### src/rtl/decode_stall_scheduler_pkg.sv
// Shared types and constants for the decode stall scheduler.
//   sched_state_e : scheduler FSM states
//   sb_entry_t    : one in-flight destination record {valid, rd}
//   STALL_*       : stall cycles owed when a source matches EX / MEM
package decode_stall_scheduler_pkg;

  localparam int REG_W    = 5;  // register index width carried in scoreboard entries
  localparam int SB_DEPTH = 3;  // EX, MEM, WB

  localparam logic [1:0] STALL_EX_CYCLES  = 2'd2;
  localparam logic [1:0] STALL_MEM_CYCLES = 2'd1;

  typedef enum logic [1:0] {RUN, STALL, DRAIN, HALTED} sched_state_e;

  typedef struct packed {
    logic             valid;
    logic [REG_W-1:0] rd;
  } sb_entry_t;

  // Stall cycles owed to a producer sitting in scoreboard slot 'stage'.
  // WB owes nothing: the register file writes before it reads.
  function automatic logic [1:0] stage_cycles(input int stage);
    case (stage)
      0:       return STALL_EX_CYCLES;
      1:       return STALL_MEM_CYCLES;
      default: return 2'd0;
    endcase
  endfunction

  function automatic logic [1:0] max2(input logic [1:0] a, input logic [1:0] b);
    return (a > b) ? a : b;
  endfunction

endpackage

### src/rtl/decode_stall_scheduler_if.sv
// Decode-stage <-> scheduler signal bundle.
//   master : decode side, drives id*/branchTaken, observes enables/status
//   slave  : scheduler, observes decode, drives enables/status
// STALL_STATS_EN adds the statStallCycles / statFlushes counters.
interface decode_stall_scheduler_if #(
  parameter int REGISTERWIDTH = decode_stall_scheduler_pkg::REG_W
`ifdef STALL_STATS_EN
  , parameter int STAT_WIDTH = 32
`endif
);
  logic                     idValid;
  logic [REGISTERWIDTH-1:0] idRs1;
  logic [REGISTERWIDTH-1:0] idRs2;
  logic                     idUsesRs2;
  logic [REGISTERWIDTH-1:0] idRd;
  logic                     idRegWrite;
  logic                     idHalt;
  logic                     branchTaken;

  logic                     pcWrite;
  logic                     ifIdWrite;
  logic                     ifIdFlush;
  logic                     idExBubble;
  logic                     hazardDetected;
  logic [1:0]               stallCount;
  logic                     haltSignal;
  logic                     pipelineEmpty;

`ifdef STALL_STATS_EN
  logic [STAT_WIDTH-1:0]    statStallCycles;
  logic [STAT_WIDTH-1:0]    statFlushes;

  modport master (
    output idValid, idRs1, idRs2, idUsesRs2, idRd, idRegWrite, idHalt, branchTaken,
    input  pcWrite, ifIdWrite, ifIdFlush, idExBubble, hazardDetected, stallCount,
           haltSignal, pipelineEmpty, statStallCycles, statFlushes
  );
  modport slave (
    input  idValid, idRs1, idRs2, idUsesRs2, idRd, idRegWrite, idHalt, branchTaken,
    output pcWrite, ifIdWrite, ifIdFlush, idExBubble, hazardDetected, stallCount,
           haltSignal, pipelineEmpty, statStallCycles, statFlushes
  );
`else
  modport master (
    output idValid, idRs1, idRs2, idUsesRs2, idRd, idRegWrite, idHalt, branchTaken,
    input  pcWrite, ifIdWrite, ifIdFlush, idExBubble, hazardDetected, stallCount,
           haltSignal, pipelineEmpty
  );
  modport slave (
    input  idValid, idRs1, idRs2, idUsesRs2, idRd, idRegWrite, idHalt, branchTaken,
    output pcWrite, ifIdWrite, ifIdFlush, idExBubble, hazardDetected, stallCount,
           haltSignal, pipelineEmpty
  );
`endif

endinterface

### src/rtl/decode_stall_scheduler_dest_scoreboard.sv
// In-flight destination scoreboard: 3-entry shift register (EX, MEM, WB)
// plus the RAW match that reports how many stall cycles decode owes.
//   clk, reset    : clock, async active-high reset (clears all entries)
//   shift_en_i    : advance one stage (held while halted)
//   new_entry_i   : record entering EX
//   src_valid_i   : decode slot is a real instruction
//   rs1_i, rs2_i  : decode sources; uses_rs2_i qualifies rs2
//   required_o    : stall cycles needed (max over sources)
//   empty_o       : no valid entry in flight
module decode_stall_scheduler_dest_scoreboard
  import decode_stall_scheduler_pkg::*;
#(
  parameter int REGISTERWIDTH = REG_W
) (
  input  logic                     clk,
  input  logic                     reset,
  input  logic                     shift_en_i,
  input  sb_entry_t                new_entry_i,
  input  logic                     src_valid_i,
  input  logic [REGISTERWIDTH-1:0] rs1_i,
  input  logic [REGISTERWIDTH-1:0] rs2_i,
  input  logic                     uses_rs2_i,
  output logic [1:0]               required_o,
  output logic                     empty_o
);

  // sb_q[0] = EX, sb_q[1] = MEM, sb_q[2] = WB
  sb_entry_t [SB_DEPTH-1:0] sb_q;

  always_ff @(posedge clk or posedge reset) begin
    if (reset)           sb_q <= '0;
    else if (shift_en_i) sb_q <= {sb_q[SB_DEPTH-2:0], new_entry_i};
  end

  logic [1:0] need1, need2;

  // Walk oldest to youngest so the youngest (most expensive) match wins.
  always_comb begin
    need1 = '0;
    need2 = '0;
    for (int i = SB_DEPTH-1; i >= 0; i--) begin
      if (sb_q[i].valid && rs1_i != '0 && sb_q[i].rd == rs1_i)
        need1 = stage_cycles(i);
      if (uses_rs2_i && sb_q[i].valid && rs2_i != '0 && sb_q[i].rd == rs2_i)
        need2 = stage_cycles(i);
    end
    required_o = src_valid_i ? max2(need1, need2) : 2'd0;
  end

  always_comb begin
    empty_o = 1'b1;
    for (int i = 0; i < SB_DEPTH; i++)
      if (sb_q[i].valid) empty_o = 1'b0;
  end

endmodule

### src/rtl/decode_stall_scheduler.sv
// Decode stall scheduler for a no-forwarding pipeline. Stalls IF/ID on RAW
// hazards against in-flight destinations, flushes wrong-path slots on a
// taken branch, and drains then freezes the pipe on HALT.
//   clk, reset : clock, async active-high reset
//   io (slave) : decode inputs, PC/IF-ID/ID-EX controls, status
// Optional build macro STALL_STATS_EN adds saturating stall-cycle and
// branch-flush counters.
module decode_stall_scheduler
  import decode_stall_scheduler_pkg::*;
#(
  parameter int REGISTERWIDTH = REG_W,
  parameter int DRAIN_DEPTH   = 3
`ifdef STALL_STATS_EN
  , parameter int STAT_WIDTH  = 32
`endif
) (
  input  logic                     clk,
  input  logic                     reset,
  decode_stall_scheduler_if.slave  io
);

  localparam logic [1:0] DRAIN_CNT = 2'(DRAIN_DEPTH - 1);

  sched_state_e state_q, state_d;
  logic [1:0]   cnt_q, cnt_d;
  logic [1:0]   required;
  logic         hazard, halt_req, sb_empty;
  sb_entry_t    new_entry;

  // A bubbled slot never enters the scoreboard; r0 writes are never tracked.
  always_comb begin
    new_entry.valid = io.idValid & io.idRegWrite & (io.idRd != '0) & ~io.idExBubble;
    new_entry.rd    = io.idRd;
  end

  decode_stall_scheduler_dest_scoreboard #(.REGISTERWIDTH(REGISTERWIDTH)) u_sb (
    .clk         (clk),
    .reset       (reset),
    .shift_en_i  (state_q != HALTED),
    .new_entry_i (new_entry),
    .src_valid_i (io.idValid),
    .rs1_i       (io.idRs1),
    .rs2_i       (io.idRs2),
    .uses_rs2_i  (io.idUsesRs2),
    .required_o  (required),
    .empty_o     (sb_empty)
  );

  assign hazard   = (required != 2'd0);
  assign halt_req = io.idValid & io.idHalt;

  always_ff @(posedge clk or posedge reset) begin
    if (reset) begin
      state_q <= RUN;
      cnt_q   <= '0;
    end else begin
      state_q <= state_d;
      cnt_q   <= cnt_d;
    end
  end

  // The RUN cycle that detects a hazard is itself the first stall cycle, so
  // a one-cycle hazard stays in RUN and decode is re-evaluated next cycle.
  always_comb begin
    state_d = state_q;
    cnt_d   = cnt_q;
    case (state_q)
      RUN: begin
        if (io.branchTaken) begin
          cnt_d = '0;
        end else if (hazard) begin
          if (required > 2'd1) begin
            state_d = STALL;
            cnt_d   = required - 2'd1;
          end
        end else if (halt_req) begin
          if (DRAIN_DEPTH > 1) begin
            state_d = DRAIN;
            cnt_d   = DRAIN_CNT;
          end else begin
            state_d = HALTED;
          end
        end
      end
      STALL, DRAIN: begin
        if (io.branchTaken) begin
          state_d = RUN;
          cnt_d   = '0;
        end else if (cnt_q <= 2'd1) begin
          state_d = (state_q == STALL) ? RUN : HALTED;
          cnt_d   = '0;
        end else begin
          cnt_d = cnt_q - 2'd1;
        end
      end
      default: ;  // HALTED: only reset leaves
    endcase
  end

  // Reset overrides combinationally so the pipe is frozen while it is held.
  always_comb begin
    io.pcWrite        = 1'b0;
    io.ifIdWrite      = 1'b0;
    io.ifIdFlush      = 1'b0;
    io.idExBubble     = 1'b1;
    io.hazardDetected = 1'b0;
    io.stallCount     = 2'd0;
    io.haltSignal     = 1'b0;
    if (!reset) begin
      case (state_q)
        RUN: begin
          if (io.branchTaken) begin
            io.ifIdFlush = 1'b1;
            io.pcWrite   = 1'b1;
          end else if (hazard) begin
            io.hazardDetected = 1'b1;
          end else if (!halt_req) begin
            io.pcWrite    = 1'b1;
            io.ifIdWrite  = 1'b1;
            io.idExBubble = 1'b0;
          end
        end
        STALL: begin
          if (io.branchTaken) begin
            io.ifIdFlush = 1'b1;
            io.pcWrite   = 1'b1;
          end else begin
            io.hazardDetected = 1'b1;
            io.stallCount     = cnt_q;
          end
        end
        DRAIN: begin
          if (io.branchTaken) begin
            io.ifIdFlush = 1'b1;
            io.pcWrite   = 1'b1;
          end
        end
        default: io.haltSignal = 1'b1;
      endcase
    end
  end

  assign io.pipelineEmpty = sb_empty;

`ifdef STALL_STATS_EN
  logic [STAT_WIDTH-1:0] stall_cyc_q, flush_q;
  logic                  branch_act;

  assign branch_act = io.branchTaken & (state_q != HALTED);

  always_ff @(posedge clk or posedge reset) begin
    if (reset) begin
      stall_cyc_q <= '0;
      flush_q     <= '0;
    end else begin
      if (io.hazardDetected && stall_cyc_q != '1) stall_cyc_q <= stall_cyc_q + STAT_WIDTH'(1);
      if (branch_act && flush_q != '1)            flush_q     <= flush_q + STAT_WIDTH'(1);
    end
  end

  assign io.statStallCycles = stall_cyc_q;
  assign io.statFlushes     = flush_q;
`endif

endmodule
### src/flat_wrapper.sv
// flat-port wrapper written by rule: the top's interface ports become plain ports
module decode_stall_scheduler_flat import decode_stall_scheduler_pkg::*;
#(
  parameter int REGISTERWIDTH = REG_W,
  parameter int DRAIN_DEPTH   = 3

)
  (clk, reset, io_idValid, io_idRs1, io_idRs2, io_idUsesRs2, io_idRd, io_idRegWrite, io_idHalt, io_branchTaken, io_pcWrite, io_ifIdWrite, io_ifIdFlush, io_idExBubble, io_hazardDetected, io_stallCount, io_haltSignal, io_pipelineEmpty);
  decode_stall_scheduler_if #(.REGISTERWIDTH(REGISTERWIDTH)) io_i ();
  input  logic clk;
  input  logic reset;
  input wire logic [$bits(io_i.idValid)-1:0] io_idValid;
  input wire logic [$bits(io_i.idRs1)-1:0] io_idRs1;
  input wire logic [$bits(io_i.idRs2)-1:0] io_idRs2;
  input wire logic [$bits(io_i.idUsesRs2)-1:0] io_idUsesRs2;
  input wire logic [$bits(io_i.idRd)-1:0] io_idRd;
  input wire logic [$bits(io_i.idRegWrite)-1:0] io_idRegWrite;
  input wire logic [$bits(io_i.idHalt)-1:0] io_idHalt;
  input wire logic [$bits(io_i.branchTaken)-1:0] io_branchTaken;
  output wire logic [$bits(io_i.pcWrite)-1:0] io_pcWrite;
  output wire logic [$bits(io_i.ifIdWrite)-1:0] io_ifIdWrite;
  output wire logic [$bits(io_i.ifIdFlush)-1:0] io_ifIdFlush;
  output wire logic [$bits(io_i.idExBubble)-1:0] io_idExBubble;
  output wire logic [$bits(io_i.hazardDetected)-1:0] io_hazardDetected;
  output wire logic [$bits(io_i.stallCount)-1:0] io_stallCount;
  output wire logic [$bits(io_i.haltSignal)-1:0] io_haltSignal;
  output wire logic [$bits(io_i.pipelineEmpty)-1:0] io_pipelineEmpty;
  assign io_i.idValid = io_idValid;
  assign io_i.idRs1 = io_idRs1;
  assign io_i.idRs2 = io_idRs2;
  assign io_i.idUsesRs2 = io_idUsesRs2;
  assign io_i.idRd = io_idRd;
  assign io_i.idRegWrite = io_idRegWrite;
  assign io_i.idHalt = io_idHalt;
  assign io_i.branchTaken = io_branchTaken;
  assign io_pcWrite = io_i.pcWrite;
  assign io_ifIdWrite = io_i.ifIdWrite;
  assign io_ifIdFlush = io_i.ifIdFlush;
  assign io_idExBubble = io_i.idExBubble;
  assign io_hazardDetected = io_i.hazardDetected;
  assign io_stallCount = io_i.stallCount;
  assign io_haltSignal = io_i.haltSignal;
  assign io_pipelineEmpty = io_i.pipelineEmpty;
  decode_stall_scheduler #(.REGISTERWIDTH(REGISTERWIDTH), .DRAIN_DEPTH(DRAIN_DEPTH)) u_core (.clk(clk), .reset(reset), .io(io_i));
endmodule
### config.mk
export PLATFORM = ihp-sg13g2
export DESIGN_NAME = decode_stall_scheduler_flat
export DESIGN_NICKNAME = d
export VERILOG_FILES = /design/src/rtl/decode_stall_scheduler_pkg.sv /design/src/rtl/decode_stall_scheduler_if.sv /design/src/rtl/decode_stall_scheduler_dest_scoreboard.sv /design/src/rtl/decode_stall_scheduler.sv /design/src/flat_wrapper.sv
export SDC_FILE = /design/constraint.sdc
export NUM_CORES = 1
export LEC_CHECK = 0
export ABC_AREA = 1
export BUFFER_PORTS_ARGS = -buffer_cell sg13g2_buf_2
export CELL_PAD_IN_SITES_DETAIL_PLACEMENT = 2
export CELL_PAD_IN_SITES_GLOBAL_PLACEMENT = 2
export CORE_MARGIN = 24
export CORE_UTILIZATION = 30
export DETAILED_ROUTE_END_ITERATION = 8
export HOLD_SLACK_MARGIN = 0.05
export PLACE_DENSITY_LB_ADDON = 0.1
export SLEW_MARGIN = 20
export SYNTH_ARGS = -nofsm -noshare
export SYNTH_HDL_FRONTEND = slang
export SYNTH_SLANG_ARGS = --single-unit
### constraint.sdc
create_clock -name clk -period 1.1 [get_ports clk]
set_input_delay 0.165 -clock clk [delete_from_list [all_inputs] [get_ports clk]]
set_output_delay 0.165 -clock clk [all_outputs]
set_load 0.01 [all_outputs]
Yosys cells after proc, flatten, opt, wreduce, memory -nomap -nowiden:

Index checks and enable logic that the tools add are counted.

* flip-flop bits (word level): 17
* input port bits: 22
* output and inout bits: 9

* $add $sub $neg: 2
* order comparisons: 3
* eq/ne operators: 13
* multiplexer cells: 49
* bitwise gates (word level): 5
* reduce and logical (&&, ||, !) cells: 20

Operators with widths (count)
* two-way mux 2 bit: 19
* two-way mux 1 bit: 26
* equality test 5 bit: 4
* nonzero test 5 bit: 3
* logical AND 1 bit: 10
* case mux 2 bit (2 select lines): 2
* != test 3 x 1 -> 1 bit, second input constant: 2
* AND reduction 5 bit: 1
* AND 1 bit: 4
* != test 2 bit, second input constant: 2
* != test 4 x 2 -> 1 bit, second input constant: 1
* != test 4 bit, second input constant: 1
* case mux 1 bit (2 select lines): 2
* nonzero test 2 bit: 2
* subtractor 2 x 1 -> 2 bit, second input constant: 2
* != test 3 bit, second input constant: 1
* AND reduction 3 bit: 1
* OR reduction 3 bit: 1
* equality test 2 x 1 -> 1 bit, second input constant: 1
* equality test 2 bit, second input constant: 1
* greater-than comparator 2 x 1 -> 1 bit, second input constant: 1
* greater-than comparator 2 bit: 1
* less-or-equal comparator 2 x 1 -> 1 bit, second input constant: 1
* logical NOT 2 bit: 1
* other kinds (2): 2

Logic depth before layout (Yosys ltp):

Gate-level depths: netlist of run 1.

* depth in word-level cells: 15
* gate-level depth with buffers: 14
* mapped depth without buffers: 14

Modules after synthesis:

From an unflattened synthesis of run 1, not the netlist that was laid out.

* cells, all modules: 192
* area total of the unflattened synthesis: 2395.0 µm²

Modules (own cells, without submodules)
* decode_stall_scheduler_dest_scoreboard: instances 1, cells each 120, area an instance 1636.6 µm²
* decode_stall_scheduler: instances 1, cells each 72, area an instance 758.4 µm²

Least setup slack after synthesis of run 1:

OpenSTA, ideal clock, no wires.

* path kind: reg-to-output
* start point: register u_core.u_sb.sb_q[2] in the netlist's numbering
* end point: output port io_hazardDetected
* data arrival time: 824 ps
* required time: 935 ps
* setup slack: 111 ps
* stages on the path, launching flop included: 10
* buffers on the path: 0
* cells stage by stage: dfrbpq_1 > xnor2_1 > nand2_1 > nor2_2 > nand2_2 > nand2_2 > nand2_2 > nand2_2 > nor2_1 > nor3_1

* cells in the longest elaborated chain, start to end: 11
* elaborated cells between the ends (all ways): 14
* those cells by class: order compare: 1; eq/ne: 2; mux: 8; reduce/logical: 3

RTL lines
* from (decl): RTL line decode_stall_scheduler_dest_scoreboard.sv:28 `sb_entry_t [SB_DEPTH-1:0] sb_q;`
* from (signal assigned): RTL line decode_stall_scheduler_dest_scoreboard.sv:32 `else if (shift_en_i) sb_q <= {sb_q[SB_DEPTH-2:0], new_entry_i};`
* equality test 5 bit, on equally long branches: RTL line decode_stall_scheduler_dest_scoreboard.sv:42, decode_stall_scheduler_dest_scoreboard.sv:44
* logical AND 1 bit, on equally long branches: RTL line decode_stall_scheduler_dest_scoreboard.sv:42, decode_stall_scheduler_dest_scoreboard.sv:44
* two-way mux 2 bit, on equally long branches: RTL line decode_stall_scheduler_dest_scoreboard.sv:42, decode_stall_scheduler_dest_scoreboard.sv:44
* greater-than comparator 2 bit: RTL line decode_stall_scheduler_pkg.sv:31 `return (a > b) ? a : b;`
* two-way mux 2 bit *: RTL line decode_stall_scheduler_pkg.sv:31
* two-way mux 2 bit *: RTL line decode_stall_scheduler_dest_scoreboard.sv:47 `required_o = src_valid_i ? max2(need1, need2) : 2'd0;`
* nonzero test 2 bit *: RTL line decode_stall_scheduler.sv:49 `assign hazard = (required != 2'd0);`
* two-way mux 1 bit *: RTL line decode_stall_scheduler.sv:115 `end else if (hazard) begin`
* two-way mux 1 bit *: RTL line decode_stall_scheduler.sv:112 `if (io.branchTaken) begin`
* case mux 1 bit (2 select lines) *: RTL line decode_stall_scheduler.sv:110 `case (state_q)`
* two-way mux 1 bit *: RTL line decode_stall_scheduler.sv:109 `if (!reset) begin`
* to (decl): RTL line flat_wrapper.sv:24 `output wire logic [$bits(io_i.hazardDetected)-1:0] io_hazardDetected;`

Every way passes the cells marked *; elsewhere a longest branch is shown, timed or not.

Worst setup path in the final report of run 1:

* start point: register u_core.u_sb.sb_q[1] in the netlist's numbering
* end point: output port io_hazardDetected

Same word-level chain as after synthesis.

==> run metrics, run 1 <==
Yosys warning count=1; vias per cell=between 5 and 6; tightest slew margin relative to the limit=about nine tenths; area fraction of the dominant cell type after synthesis=between 30% and 40%; clock-pin slew on the worst setup and hold paths=~50 ps; xor and xnor area share after synthesis=5.93%; via count=around 1500; violated checks=setup timing; final net count=~300; crit path DAT=~1100 ps; synthesis-to-finish area growth=32.4%; boundary pin count=31; final worst clock skew=between 8 and 9 ps; launch point of the critical path=u_core.u_sb.sb_q[1]$_DFFE_PP0P_; wire length of the first global-routing pass=around 11000 µm; cell leakage power=roughly 0.3 µW; result of the run=finished with violations; synthesized flop and latch total=17; WL per Instance=between 20 and 30 µm; r2r startpoint=u_core.u_sb.sb_q[1]$_DFFE_PP0P_; required time at the worst-slack endpoint=940 ps; filler cell count=approximately 580; number of routed nets with antenna violations=0; min-delay src=io_idRd[4]; simple logic cell fraction of the synthesized area=between 40% and 50%; flop-to-flop setup slack=-70 ps; type of the most critical hold path=primary input to flop; reg2reg path depth=12; Cell Count, Final, Fillers Out=281; synthesized-area fraction occupied by ao, oa, aoi and oai cells=between 7 and 8%; crit path launch type=flop; register cell area after layout=around 850 µm²; Initial Util=31.2%; remaining design rule violation count=0; synthesized instance count=204; Iter 0 DRT Violations=53; iteration count of the initial detailed-routing pass=4; Antenna Cells=0; number of CTS-inserted buffers=5; Slew Viols, Final=0; PD cells=just over 800 nW/µm²; main combinational cell family by area after synthesis=simple AND/OR/NAND/NOR gates; pins over their fanout limit=0; CTS hold repair buffers=0; fraction of final layout cells with drive strength greater than 1=a little over two fifths; number of setup violations in the final report=9; pin count of the biggest net entering global routing=9; Global Route Usage Sum=5.19%; post-route setup slack=-205 ps; CP endpoint kind=primary output; most frequent cell on the critical path=sg13g2_nand2_2; Hold Path End=u_core.u_sb.sb_q[4]$_DFFE_PP0P_; number of hold-slack violations in the final timing report=0; Core Rows=23; type of the worst setup path=flop to primary output; maximum net fanout on the critical path=4; setup repair after global routing missed its margin=yes; worst hold path cell count=3; Chip Width=138 µm; total power after layout=2630 µW; placed cell count=around 260; post-detailed-placement half-perimeter wirelength=5640 µm; Max IR drop VDD=between 10000 and 15000 µV; slew of the pin with the lowest slew margin=between 200 and 250 ps; cell area after synthesis=about 2400 µm²; insertion delay of the later-clocked pin in the worst-skew pair=200 ps; Core Region=about 8000 µm²; worst-path cell chain=xnor2_1 -> nand2_1 -> nor2_2 -> nand2_2 -> nand2_2 -> nand2_2 -> nand2_2 -> nor2_2 -> nor3_2 -> buf_2; number of antenna violations at the first check in global routing=0; CTS root buf=sg13g2_buf_4; slowest cell on the critical path=sg13g2_dfrbpq_2; gp weighted congestion=between 0.4 and 0.5; leading cell types by total area after synthesis=sg13g2_dfrbpq_1 34%, sg13g2_nand2_1 15%, sg13g2_nor2_1 7.4%, sg13g2_nand2_2 6.2%, sg13g2_xnor2_1 5.9%; sequential share of the synthesized area=34.0%; post-synthesis net count=roughly 230; post-route fraction of the period consumed by the critical path=119%; Critical Path Max Stage Delay=230 ps; H-tree level count=2; Clock Path Buffers=2; Final Routed Wirelength=a little over 7000 µm; Die Height=around 140 µm; number of sinks driven by the clock tree=17; well-tap cell count=0; minimum period implied by the final worst setup slack=about 1300 ps; final core occ=41.3%; cell type with the largest total area after synthesis=sg13g2_dfrbpq_1; max-cap check violation count=0; DIE AREA=approximately 19000 µm²; Worst R2R End=u_core.state_q[0]$_DFFE_PP0P_; Distinct cells, synth=21; clock tree from TritonCTS=built; final global-route overflow total=0; vias in the first global route=between 1500 and 2000; Buffers on Ports=30; f_max=0.766 GHz; area of the multi-input gates=1500 µm²; synthesized area divided by synthesized cell count=12.0 µm²; multiplexer fraction of the synthesized cell area=less than 1%
## worst max-delay path by stage
stage,slack [ps],endpoint,cells after the start
finish,-210,io_hazardDetected,10
global route,-320,io_hazardDetected,11
detailed placement,-130,u_core.state_q[1]$_DFFE_PP0P_,13
CTS,-210,io_ifIdWrite,13
floorplan,110,io_hazardDetected,9
global placement,-50,io_pcWrite,11
## cell usage after synthesis
cell	number
sg13g2_dfrbpq_1	17
sg13g2_mux2_1	1
sg13g2_buf_8	1
sg13g2_nor3_1	3
sg13g2_nor2_1	25
sg13g2_nand2b_1	1
sg13g2_inv_2	10
sg13g2_nor2_2	12
sg13g2_inv_1	17
sg13g2_inv_4	1
sg13g2_nand2_2	14
sg13g2_xnor2_1	10
sg13g2_o21ai_1	10
sg13g2_a21oi_1	8
sg13g2_nand4_1	1
sg13g2_nor4_1	3
sg13g2_buf_1	2
sg13g2_nand2_1	52
sg13g2_nor2b_2	1
sg13g2_nand3_1	14
sg13g2_a21o_1	1
## cell type report
class	instances	share of cell area [%]
clock inverters	3	0.504
clock buffers	5	2.24
inverters	28	5.88
repair buffers	72	18.8
flip-flops and latches	17	26.4
multi-input cells	156	46.2
## placed cells by master, fill, tap and decap left out, drive strengths merged
master / count
nand3: 14
nand2: 66
buf: 77
nor2: 37
a21oi: 8
mux2: 1
nor2b: 1
nand4: 1
xnor2: 10
nand2b: 1
o21ai: 10
a21o: 1
nor3: 3
inv: 31
nor4: 3
dfrbpq: 17
## sequential cells by signal, indices dropped and copies added, names as in the netlist
register / cells
u_core.u_sb.sb_q: 13
u_core.cnt_q: 2
u_core.state_q: 2
## per-layer routing
metal	vias up	part of all wire [%]	GRT usage [%]	routed length, µm
Metal1	803	-	-	-
Metal3	29	37	6.85	2620
Metal5	-	0	0	0
Metal2	665	60	14.8	4270
Metal4	0	3.2	0.0479	226
## what timing repair did
action	CTS	global route
gates cloned	0	0
setup buffers	17	14
pin swaps	22	29
gates resized for setup	40	9
endpoints found under the setup margin	10	12
## critical path: cells and delay by family (launching register included)
kind / cells / cell delay, ps
simple gates: 8 / 520
flops: 1 / 230
xor+xnor: 1 / 110
buf+inv: 1 / 100
## kinds of logic after synthesis
logic type	count (synthesis)
flops	17
simple gates	126
buf+inv	31
compound gates	19
xor+xnor	10
mux	1
## per-stage QoR
| stage | setup WS, ps | setup TNS, ps | hold slack, ps | area, µm² |
|---|---|---|---|---|
| after floorplan | 111 | 0 | 264 | 2450 |
| after global placement | -46.1 | -299 | 292 | 2870 |
| after detailed placement | -129 | -841 | 303 | 2870 |
| after CTS | -209 | -1130 | 153 | 3180 |
| after global routing | -317 | -2090 | 158 | 3240 |
| final | -205 | -1050 | 158 | 3240 |
## where the power goes
group          internal (µW)  switching [µW]  total [µW]
combinational            429             585        1010
sequential              1120             139        1260
clock                    176             175         351
total                   1730             899        2630
No activity file was read; power rests on OpenSTA's default activity.
==> run 2: changes to the inputs <==
--- a/config.mk
+++ b/config.mk
@@ -6,12 +6,12 @@
 export NUM_CORES = 1
 export LEC_CHECK = 0
 export ABC_AREA = 1
-export BUFFER_PORTS_ARGS = -buffer_cell sg13g2_buf_2
 export CELL_PAD_IN_SITES_DETAIL_PLACEMENT = 2
 export CELL_PAD_IN_SITES_GLOBAL_PLACEMENT = 2
 export CORE_MARGIN = 24
 export CORE_UTILIZATION = 30
 export DETAILED_ROUTE_END_ITERATION = 8
+export DONT_BUFFER_PORTS = 1
 export HOLD_SLACK_MARGIN = 0.05
 export PLACE_DENSITY_LB_ADDON = 0.1
 export SLEW_MARGIN = 20
==> run 2 against run 1 <==
- final cell count shrank 11%
- the run still ends with setup timing unresolved
- cell area down 9.3%
- total power down 4.3%
- global-route usage shrank 0.40 points
- clock power decreased by 4%
- count of clock-buffer cells in the layout stayed put
- highest routed layer unchanged
- via count shrank 11%
- largest cell class unchanged
- non-clock buffer count decreased by 31
- critical path depth stayed put
- hold slack worse by 85 ps
==> run metrics, run 2 (synthesis results as in run 1) <==
CTS hold repair buffers=0 (unchanged); number of sinks driven by the clock tree=17 (unchanged); number of setup violations in the final report=9 (unchanged); Die Height=138 µm (unchanged); clock tree from TritonCTS=built (unchanged); slew of the pin with the lowest slew margin=307 ps (was 245 ps); highest signal layer in the routed design=Metal4 (unchanged); number of hold-slack violations in the final timing report=0 (unchanged); Antenna Cells=0 (unchanged); crit path launch type=flop (unchanged); H-tree level count=2 (unchanged); vias in the first global route=1477 (was 1672); area after detailed placement=2590 µm² (was 2870 µm²); vias per cell=5.34 (was 5.33); max-cap check violation count=0 (unchanged); PD cells=856 nW/µm² (was 811 nW/µm²); crit path DAT=1150 ps (was 1140 ps); number of antenna violations at the first check in global routing=0 (unchanged); type of the most critical hold path=primary input to flop (unchanged); clock-pin slew on the worst setup and hold paths=40 ps (was 50 ps); pins over their fanout limit=0 (unchanged); Max IR drop VDD=6090 µV (was 10100 µV); tightest slew margin relative to the limit=87.7% (was 90.2%); iteration count of the initial detailed-routing pass=4 (unchanged); Core Region=7850 µm² (unchanged); Core Rows=23 (unchanged); slowest cell on the critical path=sg13g2_dfrbpq_2 (unchanged); setup repair after global routing missed its margin=yes (unchanged); Largest register FFs=13 (unchanged); filler cell count=583 (was 576); most frequent cell on the critical path=sg13g2_nand2_2 (unchanged); well-tap cell count=0 (unchanged); pin count of the biggest net entering global routing=9 (unchanged); Initial Util=31.2% (unchanged); worst hold margin=72.6 ps (was 158 ps); final worst clock skew=4.42 ps (was 8.34 ps); Chip Width=138 µm (unchanged); result of the run=finished with violations (unchanged); worst-path cell chain=xnor2_1 -> nand2_1 -> nor2_2 -> nand2_2 -> nand2_2 -> nand2_2 -> nand2_2 -> nor2_2 -> nor3_2 -> buf_2 (unchanged); Clock Path Buffers=2 (unchanged); f_max=0.760 GHz (was 0.766 GHz); via count=1336 (was 1497); Final Routed Wirelength=6670 µm (was 7120 µm); insertion delay of the later-clocked pin in the worst-skew pair=190 ps (was 200 ps); CTS root buf=sg13g2_buf_4 (unchanged); most flop-heavy register=u_core.u_sb.sb_q (unchanged); gp weighted congestion=0.480 (was 0.486); DIE AREA=19100 µm² (unchanged); leading cell type in the layout, fill and taps excluded=sg13g2_nand2_1 (unchanged); cell leakage power=0.311 µW (was 0.295 µW); violated checks=setup timing (unchanged); remaining design rule violation count=0 (unchanged); required time at the worst-slack endpoint=940 ps (about the same); minimum period implied by the final worst setup slack=1320 ps (was 1310 ps); Critical Path Max Stage Delay=220 ps (was 230 ps); Iter 0 DRT Violations=71 (was 53); design area=2940 µm² (was 3240 µm²); largest registers=u_core.u_sb.sb_q x13, u_core.cnt_q x2, u_core.state_q x2 (unchanged); wire length of the first global-routing pass=10100 µm (was 11100 µm); placement-stage worst setup slack=-75.2 ps (was -129 ps); type of the worst setup path=flop to primary output (unchanged); post-route setup slack=-215 ps (was -205 ps); most frequent cells in the layout=43 x sg13g2_nand2_1, 34 x sg13g2_buf_1, 23 x sg13g2_nand2_2, 19 x sg13g2_nor2_2, 18 x sg13g2_nor2_1 (was 42 x sg13g2_nand2_1, 38 x sg13g2_buf_2, 33 x sg13g2_buf_1, 24 x sg13g2_nor2_2, 24 x sg13g2_nand2_2); synthesis-to-finish area growth=20.1% (was 32.4%); setup TNS=-1600 ps (was -1050 ps); number of CTS-inserted buffers=5 (unchanged); Metal4 wirelength from detailed routing=2 µm (was 226 µm); Global Route Usage Sum=4.79% (was 5.19%); total power after layout=2520 µW (was 2630 µW); total routed wire length on the Metal2 layer=4090 µm (was 4270 µm); post-detailed-placement half-perimeter wirelength=5360 µm (was 5640 µm); Slew Viols, Final=0 (unchanged); maximum net fanout on the critical path=4 (unchanged); final global-route overflow total=0 (unchanged); final net count=271 (was 302); fraction of final layout cells with drive strength greater than 1=34.0% (was 43.8%); CP endpoint kind=primary output (unchanged); boundary pin count=31 (unchanged); post-route fraction of the period consumed by the critical path=120% (was 119%); number of routed nets with antenna violations=0 (unchanged); WL per Instance=26.7 µm (was 25.4 µm); Buffers on Ports=0 (was 30); Metal3 layer wire length in the routed design=2580 µm (was 2620 µm)
-- run 2: final timing paths --
kind / start / to / slack (ps) / cells past startpoint
max: u_core.u_sb.sb_q[3]$_DFFE_PP0P_ / io_hazardDetected / -220 / 10
min: io_idRd[1] / u_core.u_sb.sb_q[1]$_DFFE_PP0P_ / 70 / 2
max reg2reg: u_core.u_sb.sb_q[3]$_DFFE_PP0P_ / u_core.state_q[1]$_DFFE_PP0P_ / -210 / 14
min reg2reg: u_core.cnt_q[1]$_DFFE_PP0P_ / u_core.cnt_q[1]$_DFFE_PP0P_ / 310 / 2
max in group asynchronous: reset / u_core.u_sb.sb_q[0]$_DFFE_PP0P_ / 630 / 2
min in group asynchronous: reset / u_core.u_sb.sb_q[5]$_DFFE_PP0P_ / 130 / 1
-- run 2: worst max-delay path, delay by kind of cell (launching register included) --
kind,cells,cell delay (ps)
xor gates and xnor gates,1,100
buffers and inverters,1,100
DFF,1,220
and+or+nand+nor,8,550
-- run 2: per-stage QoR --
stage	cells	utilization, %
2_1_floorplan	204	-
3_3_place_gp	222	33.0
3_5_place_dp	222	33.0
4_1_cts	246	36.6
5_1_grt	250	37.5
6_report	250	37.5
-- run 2: power breakdown --
group,internal [µW],switching (µW)
Clock,175,163
Sequential,1130,128
Combinational,380,544
-- run 2: what timing repair did --
action                     4_1_cts  5_1_grt
pin swaps                       11       12
setup buffers                   16        7
cloned                           0        0
setup endpoints to repair        9       14
gates resized for setup         28       11
-- run 2: final cells by class --
class | instances | area (µm²) | share of cell area, %
Inverter | 28 | 189 | 6.42
Sequential cell | 17 | 855 | 29.1
Clock inverter | 3 | 16.3 | 0.556
Clock buffer | 5 | 72.6 | 2.47
Timing Repair Buffer | 41 | 325 | 11.0
Multi-Input combinational cell | 156 | 1480 | 50.4
-- run 2: metal layers --
metal / GRT usage [%] / vias up
Metal2: 13.3 / 592
Metal4: 0 / 0
Metal3: 6.64 / 2
Metal5: 0 / -
Metal1: - / 742
==> run 3: changes to the inputs <==
--- a/config.mk
+++ b/config.mk
@@ -9,7 +9,7 @@
 export CELL_PAD_IN_SITES_DETAIL_PLACEMENT = 2
 export CELL_PAD_IN_SITES_GLOBAL_PLACEMENT = 2
 export CORE_MARGIN = 24
-export CORE_UTILIZATION = 30
+export CORE_UTILIZATION = 33
 export DETAILED_ROUTE_END_ITERATION = 8
 export DONT_BUFFER_PORTS = 1
 export HOLD_SLACK_MARGIN = 0.05
==> run 3 against run 2 <==
- the flow still finishes with violations (setup timing)
- routed wire length is 9.1% higher
- first-iteration DRC count grew 23%
- count of clock-buffer cells in the layout unchanged
- total power grew 2.8%
- maximum frequency rose by 0.25%
- combinational power increased by 6.3%
- critical path depth rose by 1
- cell area up 2.0%
- largest cell class unchanged
==> run metrics, run 3 (synthesis results as in run 1) <==
cell internal pwr=1700 µW (was 1680 µW); wire length of the first global-routing pass=10900 µm (was 10100 µm); number of sinks driven by the clock tree=17 (unchanged); clock tree from TritonCTS=built (unchanged); type of the worst setup path=flop to primary output (unchanged); minimum period implied by the final worst setup slack=1310 ps (was 1320 ps); type of the most critical hold path=primary input to flop (unchanged); Antenna Cells=0 (unchanged); required time at the worst-slack endpoint=940 ps (about the same); well-tap cell count=0 (unchanged); crit path DAT=1150 ps (about the same); Metal4 wirelength from detailed routing=244 µm (was 2 µm); tightest slew margin relative to the limit=84.9% (was 87.7%); Metal3 layer wire length in the routed design=2670 µm (was 2580 µm); Largest register FFs=13 (unchanged); Buffers & Inverters on Critical Path=2 (was 1); number of CTS-inserted buffers=5 (unchanged); Die Height=134 µm (was 138 µm); WL per Instance=28.3 µm (was 26.7 µm); boundary pin count=31 (unchanged); setup TNS=-1370 ps (was -1600 ps); f_max=0.762 GHz (was 0.760 GHz); part of the power in registers=49.0% (was 49.8%); crit-path leading delay family=simple AND/OR/NAND/NOR gates (unchanged); Sw Pwr=885 µW (was 835 µW); Global Route Usage Sum=5.53% (was 4.79%); maximum net fanout on the critical path=3 (was 4); clock-pin slew on the worst setup and hold paths=40 ps (about the same); total routed wire length on the Metal2 layer=4360 µm (was 4090 µm); number of setup violations in the final report=9 (unchanged); Iter 0 DRT Violations=87 (was 71); post-route fraction of the period consumed by the critical path=119% (was 120%); remaining design rule violation count=0 (unchanged); share of total power in the clock network=13.1% (was 13.4%); result of the run=finished with violations (unchanged); final global-route overflow total=0 (unchanged); vias in the first global route=1594 (was 1477); Buffers on Ports=0 (unchanged); proportion of total power due to net switching=34.2% (was 33.2%); Slew Viols, Final=0 (unchanged); most frequent cell on the critical path=sg13g2_nand2_2 (unchanged); leading cell type in the layout, fill and taps excluded=sg13g2_buf_1 (was sg13g2_nand2_1); cell leakage power=0.264 µW (was 0.311 µW); PD cells=863 nW/µm² (was 856 nW/µm²); post-detailed-placement half-perimeter wirelength=5600 µm (was 5360 µm); insertion delay of the later-clocked pin in the worst-skew pair=190 ps (about the same); number of routed nets with antenna violations=0 (unchanged); final worst clock skew=5.64 ps (was 4.42 ps); slowest cell on the critical path=sg13g2_dfrbpq_2 (unchanged); Max IR drop VDD=17100 µV (was 6090 µV); slew of the pin with the lowest slew margin=379 ps (was 307 ps); pins over their fanout limit=0 (unchanged); max-cap check violation count=0 (unchanged); pin count of the biggest net entering global routing=9 (unchanged); iteration count of the initial detailed-routing pass=4 (unchanged); setup repair after global routing missed its margin=yes (unchanged); via count=1464 (was 1336); worst-path cell chain=buf_2 -> xnor2_1 -> nand2_2 -> nor2_2 -> nand2_2 -> nand2_2 -> nand2_2 -> nand2_2 -> nor2_2 -> nor3_2 -> buf_2 (was xnor2_1 -> nand2_1 -> nor2_2 -> nand2_2 -> nand2_2 -> nand2_2 -> nand2_2 -> nor2_2 -> nor3_2 -> buf_2); Initial Util=34.3% (was 31.2%); CP endpoint kind=primary output (unchanged); number of antenna violations at the first check in global routing=0 (unchanged); gp weighted congestion=0.500 (was 0.480); final net count=278 (was 271); synthesis-to-finish area growth=22.5% (was 20.1%); CTS root buf=sg13g2_buf_4 (unchanged); fraction of final layout cells with drive strength greater than 1=34.2% (was 34.0%); CTS hold repair buffers=0 (unchanged); Comb power frac=37.9% (was 36.7%); DIE AREA=18000 µm² (was 19100 µm²); crit path launch type=flop (unchanged); H-tree level count=2 (unchanged); Clock Path Buffers=2 (unchanged); Chip Width=134 µm (was 138 µm); most flop-heavy register=u_core.u_sb.sb_q (unchanged); Critical Path Max Stage Delay=190 ps (was 220 ps); Final Routed Wirelength=7270 µm (was 6670 µm); violated checks=setup timing (unchanged); most frequent cells in the layout=45 x sg13g2_buf_1, 38 x sg13g2_nand2_1, 28 x sg13g2_nand2_2, 21 x sg13g2_nor2_2, 17 x sg13g2_inv_1 (was 43 x sg13g2_nand2_1, 34 x sg13g2_buf_1, 23 x sg13g2_nand2_2, 19 x sg13g2_nor2_2, 18 x sg13g2_nor2_1); post-route setup slack=-212 ps (was -215 ps); placement-stage worst setup slack=-92.0 ps (was -75.2 ps); Core Rows=22 (was 23); vias per cell=5.70 (was 5.34); Core Region=7150 µm² (was 7850 µm²); number of hold-slack violations in the final timing report=0 (unchanged); largest registers=u_core.u_sb.sb_q x13, u_core.cnt_q x2, u_core.state_q x2 (unchanged)
## run 3: cell types whose count changed in the layout (fill, tap and decap cells not counted), sizes merged
cell  delta
buf      +7
## run 3: worst reg2reg max path, stage by stage, from the launching register on
cell and delay, ps:
sg13g2_dfrbpq_2 210, sg13g2_inv_2 50, sg13g2_nand2_2 40, sg13g2_nand3_1 110, sg13g2_nor2_2 90, sg13g2_nand2_2 70
sg13g2_nand2_2 50, sg13g2_nand2_2 60, sg13g2_buf_1 80, sg13g2_nand3_1 70, sg13g2_buf_1 90, sg13g2_nand2_2 80
sg13g2_nand2_2 60, sg13g2_nand2_2 60, sg13g2_nand2_2 30
## run 3: worst paths after layout
path | from | endpoint | slack [ps] | depth (start not counted)
max reg2reg | u_core.u_sb.sb_q[1]$_DFFE_PP0P_ | u_core.cnt_q[1]$_DFFE_PP0P_ | -170 | 14
min in group asynchronous | reset | u_core.u_sb.sb_q[1]$_DFFE_PP0P_ | 160 | 1
max | u_core.u_sb.sb_q[10]$_DFFE_PP0P_ | io_hazardDetected | -210 | 11
max in group asynchronous | reset | u_core.u_sb.sb_q[10]$_DFFE_PP0P_ | 600 | 2
min | io_idRd[0] | u_core.u_sb.sb_q[0]$_DFFE_PP0P_ | 70 | 2
min reg2reg | u_core.cnt_q[1]$_DFFE_PP0P_ | u_core.cnt_q[1]$_DFFE_PP0P_ | 310 | 2
## run 3: through the flow
stage	cell area, µm²	hold WS (ps)	total power, µW	instances	util, %
final	3000	74.4	2590	257	42.0
after global routing	3000	66.7	2760	257	42.0
after CTS	2890	69.5	2480	251	40.4
after detailed placement	2570	274	2040	222	35.9
after global placement	2570	270	2000	222	35.9
after floorplan	2450	264	1810	204	-
## run 3: layout make-up
cell class	count	area, µm²
Clock inverter	3	16.3
Timing Repair Buffer	48	368
Fill cell	518	4150
Inverter	28	181
Sequential cell	17	856
Clock buffer	5	72.6
Multi-Input combinational cell	156	1500
## run 3: power groups by stage
| stage | clock network (µW) | logic (µW) | registers [µW] |
|---|---|---|---|
| after floorplan | 0 | 616 | 1200 |
| after global placement | 0 | 763 | 1240 |
| after detailed placement | 0 | 794 | 1250 |
| after CTS | 351 | 863 | 1270 |
| after global routing | 377 | 1100 | 1290 |
| final | 339 | 982 | 1270 |
## run 3: metal layers
metal   vias up  global-route usage, %  part of all wire [%]
Metal1      753                      -                     -
Metal2      687                   15.4                    60
Metal3       24                   7.45                    37
Metal4        0                  0.311                   3.4
Metal5        -                      0                     0
## run 3: what timing repair did
item,in CTS,in global routing
endpoints found under the hold margin,0,0
resized for setup,28,15
setup buffers,29,9
endpoints found under the setup margin,9,13
gates cloned,0,0
pin swaps,19,19
